## config.mk

```make
export PLATFORM = ihp-sg13g2
export DESIGN_NAME = literal_scan
export DESIGN_NICKNAME = d
export VERILOG_FILES = /design/src/rtl/literal_scan.sv
export SDC_FILE = /design/constraint.sdc
export NUM_CORES = 1
export LEC_CHECK = 0
export ABC_AREA = 1
export BUFFER_PORTS_ARGS = -buffer_cell sg13g2_buf_2
export CELL_PAD_IN_SITES_DETAIL_PLACEMENT = 1
export CELL_PAD_IN_SITES_GLOBAL_PLACEMENT = 2
export CORE_MARGIN = 20
export CORE_UTILIZATION = 35
export CTS_BUF_LIST = sg13g2_buf_16
export DETAILED_ROUTE_END_ITERATION = 10
export GPL_TIMING_DRIVEN = 1
export PLACE_DENSITY = 0.86
export SLEW_MARGIN = 20
export SYNTH_ARGS = -nofsm -noshare
export SYNTH_HDL_FRONTEND = slang
export SYNTH_SLANG_ARGS = --single-unit
```

## constraint.sdc

```tcl
create_clock -name clk -period 1.01 [get_ports clk]
set_input_delay 0.101 -clock clk [delete_from_list [all_inputs] [get_ports clk]]
set_output_delay 0.101 -clock clk [all_outputs]
set_load 0.01 [all_outputs]
```

## src/rtl/literal_scan.sv

```systemverilog
// literal_scan: serialises the literal fields {a,b,c,d} MSB-first after a
// start handshake and reports per-scan statistics (count of 1 bits, count of
// x/z bits, sign and magnitude of the signed field c).
//
// Optional feature macro: LITERAL_SCAN_XZ_EN
//   defined   : x/z bits are detected with case equality, counted in xz_cnt
//               and passed through unchanged on ser_bit.
//   undefined : xz_cnt is tied to 0 and any bit that is not 1 leaves as 0.
//
// Ports
//   clk, rst_n       clock (rising edge), asynchronous active-low reset
//   start, abort     begin a scan (IDLE only) / cancel a running scan
//   a, b, c, d       literal fields, sampled only when a scan is accepted
//   busy             scan in progress
//   ser_valid/bit    serial stream, one bit per cycle, MSB of {a,b,c,d} first
//   done             one-cycle pulse, results valid
//   ones_cnt/xz_cnt  bit statistics of the scanned word
//   c_neg/c_mag      sign and two's-complement magnitude of captured c
module literal_scan #(
    parameter  int AW = 8,
    parameter  int BW = 16,
    parameter  int CW = 4,
    parameter  int DW = 5,
    localparam int TW = AW + BW + CW + DW,
    localparam int NW = $clog2(TW + 1)
) (
    input  logic          clk,
    input  logic          rst_n,
    input  logic          start,
    input  logic          abort,
    input  logic [AW-1:0] a,
    input  logic [BW-1:0] b,
    input  logic [CW-1:0] c,
    input  logic [DW-1:0] d,
    output logic          busy,
    output logic          ser_valid,
    output logic          ser_bit,
    output logic          done,
    output logic [NW-1:0] ones_cnt,
    output logic [NW-1:0] xz_cnt,
    output logic          c_neg,
    output logic [CW-1:0] c_mag
);

    typedef enum logic [1:0] {IDLE, SHIFT, FLUSH} state_t;

    localparam logic [NW-1:0] LAST = NW'(TW - 1);

    state_t          state, state_nxt;
    logic [TW-1:0]   shadow;
    logic [NW-1:0]   idx;
    logic            load, shift_en;

    // State register
    always_ff @(posedge clk or negedge rst_n) begin
        if (!rst_n) state <= IDLE;
        else        state <= state_nxt;
    end

    // Next-state logic; start wins over abort in IDLE because abort is only
    // looked at in SHIFT.
    always_comb begin
        state_nxt = state;
        case (state)
            IDLE:    if (start) state_nxt = SHIFT;
            SHIFT:   if (abort) state_nxt = IDLE;
                     else if (idx == LAST) state_nxt = FLUSH;
            FLUSH:   state_nxt = IDLE;
            default: state_nxt = IDLE;
        endcase
    end

    // Output / control decode
    always_comb begin
        busy     = (state != IDLE);
        load     = (state == IDLE) && start;
        shift_en = (state == SHIFT) && !abort;
    end

    // Datapath: shadow shifter, serial output, ones counter and c statistics.
    // An abort edge shifts nothing, so the counters keep the partial values.
    always_ff @(posedge clk or negedge rst_n) begin
        if (!rst_n) begin
            shadow    <= '0;
            idx       <= '0;
            ser_valid <= 1'b0;
            ser_bit   <= 1'b0;
            done      <= 1'b0;
            ones_cnt  <= '0;
            c_neg     <= 1'b0;
            c_mag     <= '0;
        end else begin
            done <= (state == FLUSH);
            if (load) begin
                shadow    <= {a, b, c, d};
                c_neg     <= c[CW-1];
                // Most-negative value wraps back to itself (no saturation).
                c_mag     <= c[CW-1] ? CW'(~c + 1'b1) : c;
                ones_cnt  <= '0;
                idx       <= '0;
                ser_valid <= 1'b0;
            end else if (shift_en) begin
                ser_valid <= 1'b1;
                shadow    <= {shadow[TW-2:0], 1'b0};
                idx       <= idx + 1'b1;
`ifdef LITERAL_SCAN_XZ_EN
                ser_bit <= shadow[TW-1];
                if (shadow[TW-1] === 1'b1) ones_cnt <= ones_cnt + 1'b1;
`else
                // An x/z bit makes the condition unknown and takes the else
                // branch, so only a genuine 1 is counted or emitted as 1.
                if (shadow[TW-1] == 1'b1) begin
                    ser_bit  <= 1'b1;
                    ones_cnt <= ones_cnt + 1'b1;
                end else begin
                    ser_bit  <= 1'b0;
                end
`endif
            end else begin
                ser_valid <= 1'b0;
            end
        end
    end

`ifdef LITERAL_SCAN_XZ_EN
    always_ff @(posedge clk or negedge rst_n) begin
        if (!rst_n)
            xz_cnt <= '0;
        else if (load)
            xz_cnt <= '0;
        else if (shift_en && ((shadow[TW-1] === 1'bx) || (shadow[TW-1] === 1'bz)))
            xz_cnt <= xz_cnt + 1'b1;
    end
`else
    assign xz_cnt = '0;
`endif

endmodule

```

==> summary.txt, run 1 <==
Timing
  • Setup violators final: 0
  • Fmax: 1010 MHz
  • RSZ-0062 raised after global routing: yes
  • Max-slew violation count: 0
  • Hold Vio Cnt, Final: 0
  • Max-fanout violation count: 0
  • Setup TNS: 0 ps
  • Fin crit share: 98.1%
  • Fin Clk Skew: 2.46 ps
  • Min Tclk post-route: 991 ps
  • Slew @ Worst Pin: 155 ps
  • Slew HR: 93.8%

Layout
  • Area grow syn2layout: 27.2%
  • Fraction of layout cells with a size suffix above 1: 26.3%
  • Antenna cells: 0
  • Commonest cells after routing, fill and taps aside: 67 x buf_2, 53 x dfrbpq_1, 40 x inv_1
  • Utilization after layout: 46.7%
  • Final nets: 418
  • Commonest non-fill, non-tap cell in the layout: buf_2

Die
  • I/O pin count: 58
  • Die W: 154 µm
  • Tap Cells: 0
  • DIE AREA: 0.0238 mm²
  • Row cnt: 29
  • Initial core utilization: 36.7%
  • Die H: 154 µm
  • CORE AREA: 0.0125 mm²

Route
  • Initial DRC count: 65
  • Via count: 2100
  • Routed WL: 9.49 mm
  • Vias per cell: 5.53
  • First drt pass iteration count: 4
  • ANT nets after route: 0
  • # DRC: 0
  • Wire per inst: 25.0 µm

Clock tree
  • Number of CTS-inserted buffers: 9
  • Sink Count: 55
  • Root Driver: buf_16
  • Worst-path clk slew: 20 ps
  • Worst-skew pair later-pin latency: 160 ps
  • CTS Buffer Depth: 2
  • H-tree levels: 3
  • TritonCTS clock tree: done

Setup path
  • Crit-path max cell delay: 190 ps
  • Critical-path maximum fanout: 3
  • Crit path buf inv count: 3
  • Endpoint class of the critical path: flop
  • Worst path cell trace: inv_2, nand3_1, buf_4, nor3_2, buf_2, o21ai_1, nor2b_1
  • Data required, critical path: 1040 ps
  • CP startpoint kind: flop
  • Worst EP arrival: 1020 ps
  • CP max-delay cell: dfrbpq_2
  • Kind of critical path: reg2reg
  • CP top delay family: simple AND/OR/NAND/NOR gates

Synthesis
  • Post-Syn Area: 0.00458 mm²
  • Register area share after synthesis: 58.9%
  • Yosys top cell area share: 58.9%
  • Avg Synthesized Cell Area: 16.2 µm²
  • Ys Warns: 1
  • Post-synth top area cell: dfrbpq_1
  • Synth Instances: 283
  • Synthesized flop and latch total: 55
  • Synth area leaders: dfrbpq_1 59%, o21ai_1 6.9%, nor2_1 6.0%
  • Synth cell types: 26

Status
  • Status: completed

GRT
  • Vias in the first global route: 2283
  • Antenna violations before repair: 0
  • Global-route wire length before repair: 14.7 mm
  • GRT Total Usage: 5.43%
  • Total gr overflow: 0
  • Largest net degree at the start of global routing: 9

Worst hold path
  • Hold Crit Class: in2reg

Run
  • Max-cap violations: 0

Power
  • Leak pwr: 0.414 µW
  • P per Cell Area: 1090 mW/mm²
  • Max VDD drop: 7.98 mV

Placement
  • Hpwl dp: 7.32 mm
  • RD Place Congestion: 0.507
  • IO buf count: 51
-- worst register-to-register path, stage by stage, from the launching register on --
cell and delay (ps):
dfrbpq_2 190, inv_2 40, nand3_1 130, buf_4 120, nor3_2 120, buf_2 110, o21ai_1 70, nor2b_1 70
-- state kept, by name, summed over array words and instances (netlist names), 2 cells and up --
name,flops
ones_cnt,6
state,2
idx,6
c_mag,4
shadow,33
-- where the power goes --
part	switching, µW	total [µW]	internal [µW]
Combinational	459	811	352
Clock	601	1900	1300
Sequential	113	3640	3530
Total	1170	6350	5180
-- through the flow --
stage / instances / setup slack [ps] / hold WS (ps) / power (µW) / cell area [µm²]
CTS: 366 / 7.53 / 124 / 6320 / 5640
finish: 380 / 19.3 / 134 / 6350 / 5820
detailed placement: 355 / -14.0 / 292 / 4400 / 5200
global route: 380 / -36.7 / 120 / 6590 / 5820
floorplan: 288 / 147 / 198 / 4090 / 4610
global placement: 355 / 4.65 / 282 / 4380 / 5200
-- cell families (layout without fill, tap and decap cells) --
| family | Yosys count | after routing | share of synthesized area, % |
|---|---|---|---|
| DFF | 55 | 55 | 58.9 |
| buffers and inverters | 60 | 152 | 9.16 |
| AOI/OAI and AO/OA | 71 | 71 | 14.4 |
| other | 1 | 6 | 0.159 |
| xor gates and xnor gates | 2 | 2 | 0.634 |
| and+or+nand+nor | 94 | 94 | 16.7 |
-- cells in the mapped netlist --
cell      count
dfrbpq_1     55
inv_1        40
nor2_1       38
o21ai_1      35
a21oi_1      29
nand2_1      26
buf_1        10
nor3_1        8
nand3_1       7
nor2b_1       6
a22oi_1       5
buf_2         3
a21o_1        2
buf_4         2
buf_8         2
inv_2         2
nor2_2        2
nor3_2        2
xor2_1        2
and3_1        1
inv_4         1
nand2_2       1
nand2b_1      1
nand3b_1      1
nor4_1        1
tielo         1
-- layout make-up --
type | count | area (µm²)
Inverter | 43 | 245
Multi-Input combinational cell | 167 | 1460
Timing Repair Buffer | 99 | 956
Sequential cell | 55 | 2700
Clock inverter | 1 | 5.44
Fill cell | 871 | 6650
Tie cell | 6 | 43.5
Clock buffer | 9 | 408
-- layer usage --
metal,wire length (µm),track usage (%),vias up
Metal1,-,-,1141
Metal3,4200,8.60,18
Metal5,0,0,-
Metal2,5240,13.7,941
Metal4,42,0,0
-- worst paths after layout --
| kind | start | to | slack [ps] | cells past startpoint |
|---|---|---|---|---|
| max in group asynchronous | rst_n | shadow[5]$_DFFE_PN0P_ | 480 | 3 |
| worst min register to register | state[0]$_DFFE_PN0P_ | done$_DFF_PN0_ | 270 | 1 |
| worst min-delay path | b[14] | shadow[23]$_DFFE_PN0P_ | 130 | 3 |
| worst max-delay path | state[1]$_DFFE_PN0P_ | idx[4]$_DFFE_PN0P_ | 20 | 7 |
| worst max register to register | state[1]$_DFFE_PN0P_ | idx[4]$_DFFE_PN0P_ | 20 | 7 |
| min in group asynchronous | rst_n | state[1]$_DFFE_PN0P_ | 150 | 1 |
-- repair_timing --
action	in CTS	in global routing
setup endpoints to repair	13	37
resized for setup	2	17
setup buffers	1	14
pin swaps	0	7
hold buffers	0	0
Note: power is estimated with default switching activity, not from simulation.
==> inputs of run 2 (changes only) <==
Settings changed: PLACE_DENSITY 0.86 to unset, PLACE_DENSITY_LB_ADDON set to 0.08.
==> summary.txt, run 2 (synthesis results as in run 1) <==
Status
  • Status: completed (unchanged)

Power
  • Seq pwr share: 57.5% (was 57.3%)
  • Leak pwr: 0.422 µW (was 0.414 µW)
  • P per Cell Area: 1100 mW/mm² (was 1090 mW/mm²)
  • Comb pwr share: 12.2% (was 12.8%)
  • Sw frac: 18.5% (about the same)
  • Cell Int Power: 5160 µW (was 5180 µW)
  • Psw: 1170 µW (about the same)
  • Max VDD drop: 22.1 mV (was 7.98 mV)
  • Clock share of power: 30.3% (was 29.9%)

GRT
  • GRT Total Usage: 5.46% (was 5.43%)
  • Vias in the first global route: 2299 (was 2283)
  • Largest net degree at the start of global routing: 9 (unchanged)
  • Total gr overflow: 0 (unchanged)
  • Antenna violations before repair: 0 (unchanged)
  • Global-route wire length before repair: 14.6 mm (was 14.7 mm)

Timing
  • Min Tclk post-route: 980 ps (was 991 ps)
  • Max-slew violation count: 0 (unchanged)
  • Fin crit share: 97.1% (was 98.1%)
  • Hold Vio Cnt, Final: 0 (unchanged)
  • Slew HR: 90.4% (was 93.8%)
  • Slew @ Worst Pin: 242 ps (was 155 ps)
  • Fin Clk Skew: 1.56 ps (was 2.46 ps)
  • Fmax: 1020 MHz (was 1010 MHz)
  • Slack of the critical path: 29.6 ps (was 19.3 ps)
  • Max-fanout violation count: 0 (unchanged)
  • Setup violators final: 0 (unchanged)
  • RSZ-0062 raised after global routing: yes (unchanged)

Layout
  • Commonest non-fill, non-tap cell in the layout: buf_2 (unchanged)
  • Area grow syn2layout: 25.8% (was 27.2%)
  • Final nets: 410 (was 418)
  • Biggest register: shadow (unchanged)
  • Register area: 0.00270 mm² (unchanged)
  • Max reg flops: 33 (unchanged)
  • Fillcell total: 861 (was 871)
  • Fraction of layout cells with a size suffix above 1: 25.5% (was 26.3%)
  • Top flop regs: shadow x33, idx x6, ones_cnt x6 (unchanged)
  • Antenna cells: 0 (unchanged)
  • Multi-input logic area: 0.00147 mm² (was 0.00146 mm²)
  • Design Area, Final: 0.00576 mm² (was 0.00582 mm²)
  • Final cell count without fillers: 372 (was 380)
  • Commonest cells after routing, fill and taps aside: 62 x buf_2, 53 x dfrbpq_1, 41 x inv_1 (was 67 x buf_2, 53 x dfrbpq_1, 40 x inv_1)

Route
  • DR top layer: Metal4 (unchanged)
  • # DRC: 0 (unchanged)
  • First drt pass iteration count: 4 (unchanged)
  • Metal3 routed WL: 4.44 mm (was 4.20 mm)
  • Routed WL: 9.33 mm (was 9.49 mm)
  • Initial DRC count: 72 (was 65)
  • Vias per cell: 5.53 (about the same)
  • DRT Metal2 WL: 4.81 mm (was 5.24 mm)
  • Wire per inst: 25.1 µm (was 25.0 µm)
  • Metal4 wire length: 75 µm (was 42 µm)
  • ANT nets after route: 0 (unchanged)
  • Via count: 2056 (was 2100)

Setup path
  • R2R Setup Slk: 30 ps (was 20 ps)
  • Crit-path max cell delay: 200 ps (was 190 ps)
  • Critical R2R Launch: state[0]$_DFFE_PN0P_ (was state[1]$_DFFE_PN0P_)
  • CP Capture Point: ser_bit$_DFFE_PN0P_ (was idx[4]$_DFFE_PN0P_)
  • Reg2reg end: ser_bit$_DFFE_PN0P_ (was idx[4]$_DFFE_PN0P_)
  • Reg2reg path depth: 8 (was 7)
  • Kind of critical path: reg2reg (unchanged)
  • Critical-path maximum fanout: 4 (was 3)
  • Endpoint class of the critical path: flop (unchanged)
  • CP startpoint kind: flop (unchanged)
  • Data required, critical path: 1060 ps (was 1040 ps)
  • Worst path cell trace: nand2_1, nor3_2, buf_1, buf_1, buf_1, buf_1, buf_1, a21o_1 (was inv_2, nand3_1, buf_4, nor3_2, buf_2, o21ai_1, nor2b_1)
  • Most used cell, CP: buf_1
  • CP max-delay cell: dfrbpq_2 (unchanged)
  • Worst EP arrival: 1030 ps (was 1020 ps)
  • CP startpoint: state[0]$_DFFE_PN0P_ (was state[1]$_DFFE_PN0P_)

Run
  • Max-cap violations: 0 (unchanged)

Clock tree
  • H-tree levels: 3 (unchanged)
  • Root Driver: buf_16 (unchanged)
  • Worst-skew pair later-pin latency: 160 ps (about the same)
  • TritonCTS clock tree: done (unchanged)
  • Number of CTS-inserted buffers: 9 (unchanged)
  • Post-CTS Hold Buffers: 0 (unchanged)
  • CTS Buffer Depth: 2 (unchanged)
  • Worst-path clk slew: 20 ps (about the same)
  • Sink Count: 55 (unchanged)

Placement
  • Placed insts: 355 (unchanged)
  • IO buf count: 51 (unchanged)
  • Hpwl dp: 7.27 mm (was 7.32 mm)
  • Pre-CTS setup slack: 15.5 ps (was -14.0 ps)
  • Placed Area: 0.00523 mm² (was 0.00520 mm²)
  • RD Place Congestion: 0.524 (was 0.507)

Die
  • Tap Cells: 0 (unchanged)
  • Die H: 154 µm (unchanged)
  • Die W: 154 µm (unchanged)
  • Initial core utilization: 36.7% (unchanged)
  • CORE AREA: 0.0125 mm² (unchanged)
  • DIE AREA: 0.0238 mm² (unchanged)
  • Row cnt: 29 (unchanged)
  • I/O pin count: 58 (unchanged)

Worst hold path
  • Hold Crit Class: in2reg (unchanged)
## run 2: worst min-delay path by stage
stage                               start                endpoint  slack, ps  depth (start not counted)
detailed placement   state[0]$_DFFE_PN0P_          done$_DFF_PN0_        280                          1
finish                               d[0]   shadow[0]$_DFFE_PN0P_        130                          3
global route                         b[1]  shadow[10]$_DFFE_PN0P_        120                          3
global placement    shadow[6]$_DFFE_PN0P_   shadow[6]$_DFFE_PN0P_        290                          2
floorplan                           rst_n    c_mag[0]$_DFFE_PN0P_        200                          0
CTS                                  d[0]   shadow[0]$_DFFE_PN0P_        120                          3
## run 2: metal layers
layer / vias to the layer above / global-route usage (%)
Metal5: - / 0
Metal4: 0 / 0
Metal3: 15 / 9.18
Metal2: 923 / 13.1
Metal1: 1118 / -
## run 2: metrics by stage
step	hold WS (ps)	utilization, %	power [µW]	TNS (ps)
2_1_floorplan	198	-	4090	0
3_3_place_gp	289	42.0	4400	0
3_5_place_dp	283	42.0	4420	0
4_1_cts	117	45.3	6360	0
5_1_grt	125	46.2	6600	-28.7
6_report	127	46.2	6330	0
## run 2: repair_timing
item / CTS / global route
setup buffers: 0 / 8
endpoints found under the hold margin: 0 / 0
setup endpoints to repair: 0 / 31
resized for setup: 0 / 14
## run 2: power by group through the flow
stage	Combinational [µW]	Clock (µW)	Sequential, µW
floorplan	444	0	3640
global placement	744	0	3660
detailed placement	756	0	3660
CTS	757	1950	3650
global route	888	2030	3680
finish	773	1920	3640
## run 2: area by class of cell
type                            instances  area share [%]
Sequential cell                        55            46.9
Timing Repair Buffer                   91            15.4
Tie cell                                6           0.756
Clock buffer                            9            7.09
Inverter                               43            4.22
Multi-Input combinational cell        167            25.5
Clock inverter                          1          0.0945
## run 2: critical path: cells and delay by family, from the launching register on
family,cells,cell delay [ps]
flops,1,200
compound gates,1,70
simple gates,2,220
buf+inv,5,380
==> inputs of run 3 (changes only) <==
Settings changed: RECOVER_POWER set to 25.
==> summary.txt, run 3 (synthesis results as in run 1) <==
Status
  • Status: completed (unchanged)

Placement
  • Placed insts: 355 (unchanged)
  • IO buf count: 51 (unchanged)
  • RD Place Congestion: 0.524 (unchanged)
  • Hpwl dp: 7.27 mm (unchanged)

Clock tree
  • H-tree levels: 3 (unchanged)
  • Root Driver: buf_16 (unchanged)
  • TritonCTS clock tree: done (unchanged)
  • Sink Count: 55 (unchanged)
  • Worst-skew pair later-pin latency: 160 ps (about the same)
  • Worst-path clk slew: 20 ps (about the same)
  • Number of CTS-inserted buffers: 9 (unchanged)
  • CTS Buffer Depth: 2 (unchanged)
  • Post-CTS Hold Buffers: 0 (unchanged)

Power
  • Max VDD drop: 22.1 mV (about the same)
  • Total Power: 6330 µW (about the same)
  • P per Cell Area: 1100 mW/mm² (about the same)
  • Leak pwr: 0.422 µW (about the same)

GRT
  • Vias in the first global route: 2299 (unchanged)
  • Total gr overflow: 0 (unchanged)
  • Antenna violations before repair: 0 (unchanged)
  • Largest net degree at the start of global routing: 9 (unchanged)
  • Global-route wire length before repair: 14.6 mm (unchanged)
  • GRT Total Usage: 5.46% (unchanged)

Die
  • CORE AREA: 0.0125 mm² (unchanged)
  • Die H: 154 µm (unchanged)
  • Die W: 154 µm (unchanged)
  • I/O pin count: 58 (unchanged)
  • DIE AREA: 0.0238 mm² (unchanged)
  • Row cnt: 29 (unchanged)
  • Initial core utilization: 36.7% (unchanged)
  • Tap Cells: 0 (unchanged)

Setup path
  • Kind of critical path: reg2reg (unchanged)
  • CP startpoint kind: flop (unchanged)
  • Worst path cell trace: nand2_1, nor3_2, buf_1, buf_1, buf_1, buf_1, buf_1, a21o_1 (unchanged)
  • Endpoint class of the critical path: flop (unchanged)
  • Worst EP arrival: 1030 ps (about the same)
  • Crit-path max cell delay: 200 ps (about the same)
  • R2R Setup Slk: 30 ps (about the same)
  • Critical-path maximum fanout: 4 (unchanged)
  • Most used cell, CP: buf_1 (unchanged)
  • Critical R2R Launch: state[0]$_DFFE_PN0P_ (unchanged)
  • Reg2reg path depth: 8 (unchanged)
  • Data required, critical path: 1060 ps (about the same)
  • CP max-delay cell: dfrbpq_2 (unchanged)
  • Reg2reg end: ser_bit$_DFFE_PN0P_ (unchanged)

Worst hold path
  • Hold Startpoint: d[0] (unchanged)
  • Hold Path End: shadow[0]$_DFFE_PN0P_ (unchanged)
  • Hold Crit Class: in2reg (unchanged)
  • Hold path depth: 3 (unchanged)

Layout
  • Utilization after layout: 46.0% (was 46.2%)
  • Biggest register: shadow (unchanged)
  • Final cell count without fillers: 372 (unchanged)
  • Max reg flops: 33 (unchanged)
  • Area grow syn2layout: 25.4% (was 25.8%)
  • Top flop regs: shadow x33, idx x6, ones_cnt x6 (unchanged)
  • Antenna cells: 0 (unchanged)
  • Fillcell total: 863 (was 861)
  • Fraction of layout cells with a size suffix above 1: 24.7% (was 25.5%)
  • Commonest cells after routing, fill and taps aside: 60 x buf_2, 53 x dfrbpq_1, 41 x inv_1 (was 62 x buf_2, 53 x dfrbpq_1, 41 x inv_1)
  • Final nets: 410 (unchanged)
  • Commonest non-fill, non-tap cell in the layout: buf_2 (unchanged)

Timing
  • Setup violators final: 0 (unchanged)
  • Min Tclk post-route: 981 ps (was 980 ps)
  • Max-fanout violation count: 0 (unchanged)
  • Fin crit share: 97.1% (about the same)
  • Slew HR: 90.4% (about the same)
  • Fmax: 1020 MHz (about the same)
  • Max-slew violation count: 0 (unchanged)
  • Hold Vio Cnt, Final: 0 (unchanged)
  • Min Hold Slack: 127 ps (about the same)
  • Fin Clk Skew: 1.16 ps (was 1.56 ps)
  • RSZ-0062 raised after global routing: yes (unchanged)
  • Slew @ Worst Pin: 242 ps (about the same)

Route
  • Routed WL: 9.33 mm (about the same)
  • First drt pass iteration count: 4 (unchanged)
  • Via count: 2047 (was 2056)
  • # DRC: 0 (unchanged)
  • Initial DRC count: 69 (was 72)
  • Wire per inst: 25.1 µm (about the same)
  • Vias per cell: 5.50 (was 5.53)
  • ANT nets after route: 0 (unchanged)

Run
  • Max-cap violations: 0 (unchanged)
-- run 3: final cells by class --
cell class              count  area (µm²)  share of cell area (%)
clock buffers               9         408                    7.12
clock inverters             1        5.44                  0.0949
tie cells                   6        43.5                   0.759
repair buffers             91         869                    15.1
flip-flops and latches     55        2700                    47.0
multi-input cells         167        1470                    25.6
inverters                  43         243                    4.24
-- run 3: worst max-delay path by stage --
stage                         start                      to  slack [ps]  cells after the start
2_1_floorplan  state[1]$_DFFE_PN0P_  shadow[12]$_DFFE_PN0P_         150                      7
3_3_place_gp   state[1]$_DFFE_PN0P_  shadow[23]$_DFFE_PN0P_          60                      8
3_5_place_dp   state[1]$_DFFE_PN0P_  shadow[20]$_DFFE_PN0P_          20                      8
4_1_cts        state[1]$_DFFE_PN0P_  shadow[20]$_DFFE_PN0P_           3                      8
5_1_grt        state[1]$_DFFE_PN0P_   shadow[9]$_DFFE_PN0P_          -8                      8
6_report       state[0]$_DFFE_PN0P_     ser_bit$_DFFE_PN0P_          30                      8
-- run 3: repair_timing --
action / in CTS / in global routing
gates resized for setup: 0 / 14
setup buffers: 0 / 8
setup endpoints to repair: 0 / 31
-- run 3: where the power goes --
part / switching [µW] / total [µW] / internal [µW]
combinational: 436 / 769 / 332
sequential: 118 / 3640 / 3530
clock: 615 / 1910 / 1300
total: 1170 / 6330 / 5160
-- run 3: metal layers --
layer,track usage [%],wire [µm],vias to the layer above
Metal3,9.18,4420,12
Metal1,-,-,1117
Metal4,0,69,0
Metal5,0,0,-
Metal2,13.1,4840,918
-- run 3: worst max-delay path, delay by kind of cell, from the launching register on --
family,cells,cell delay (ps)
compound gates,1,70
simple gates,2,220
buf+inv,5,380
flops,1,200
-- run 3: per-stage QoR --
stage | setup TNS [ps] | setup slack, ps | area [µm²]
6_report | 0 | 29.2 | 5740
2_1_floorplan | 0 | 147 | 4610
5_1_grt | -28.7 | -7.89 | 5740
4_1_cts | 0 | 3.12 | 5650
3_5_place_dp | 0 | 15.5 | 5230
3_3_place_gp | 0 | 57.7 | 5230
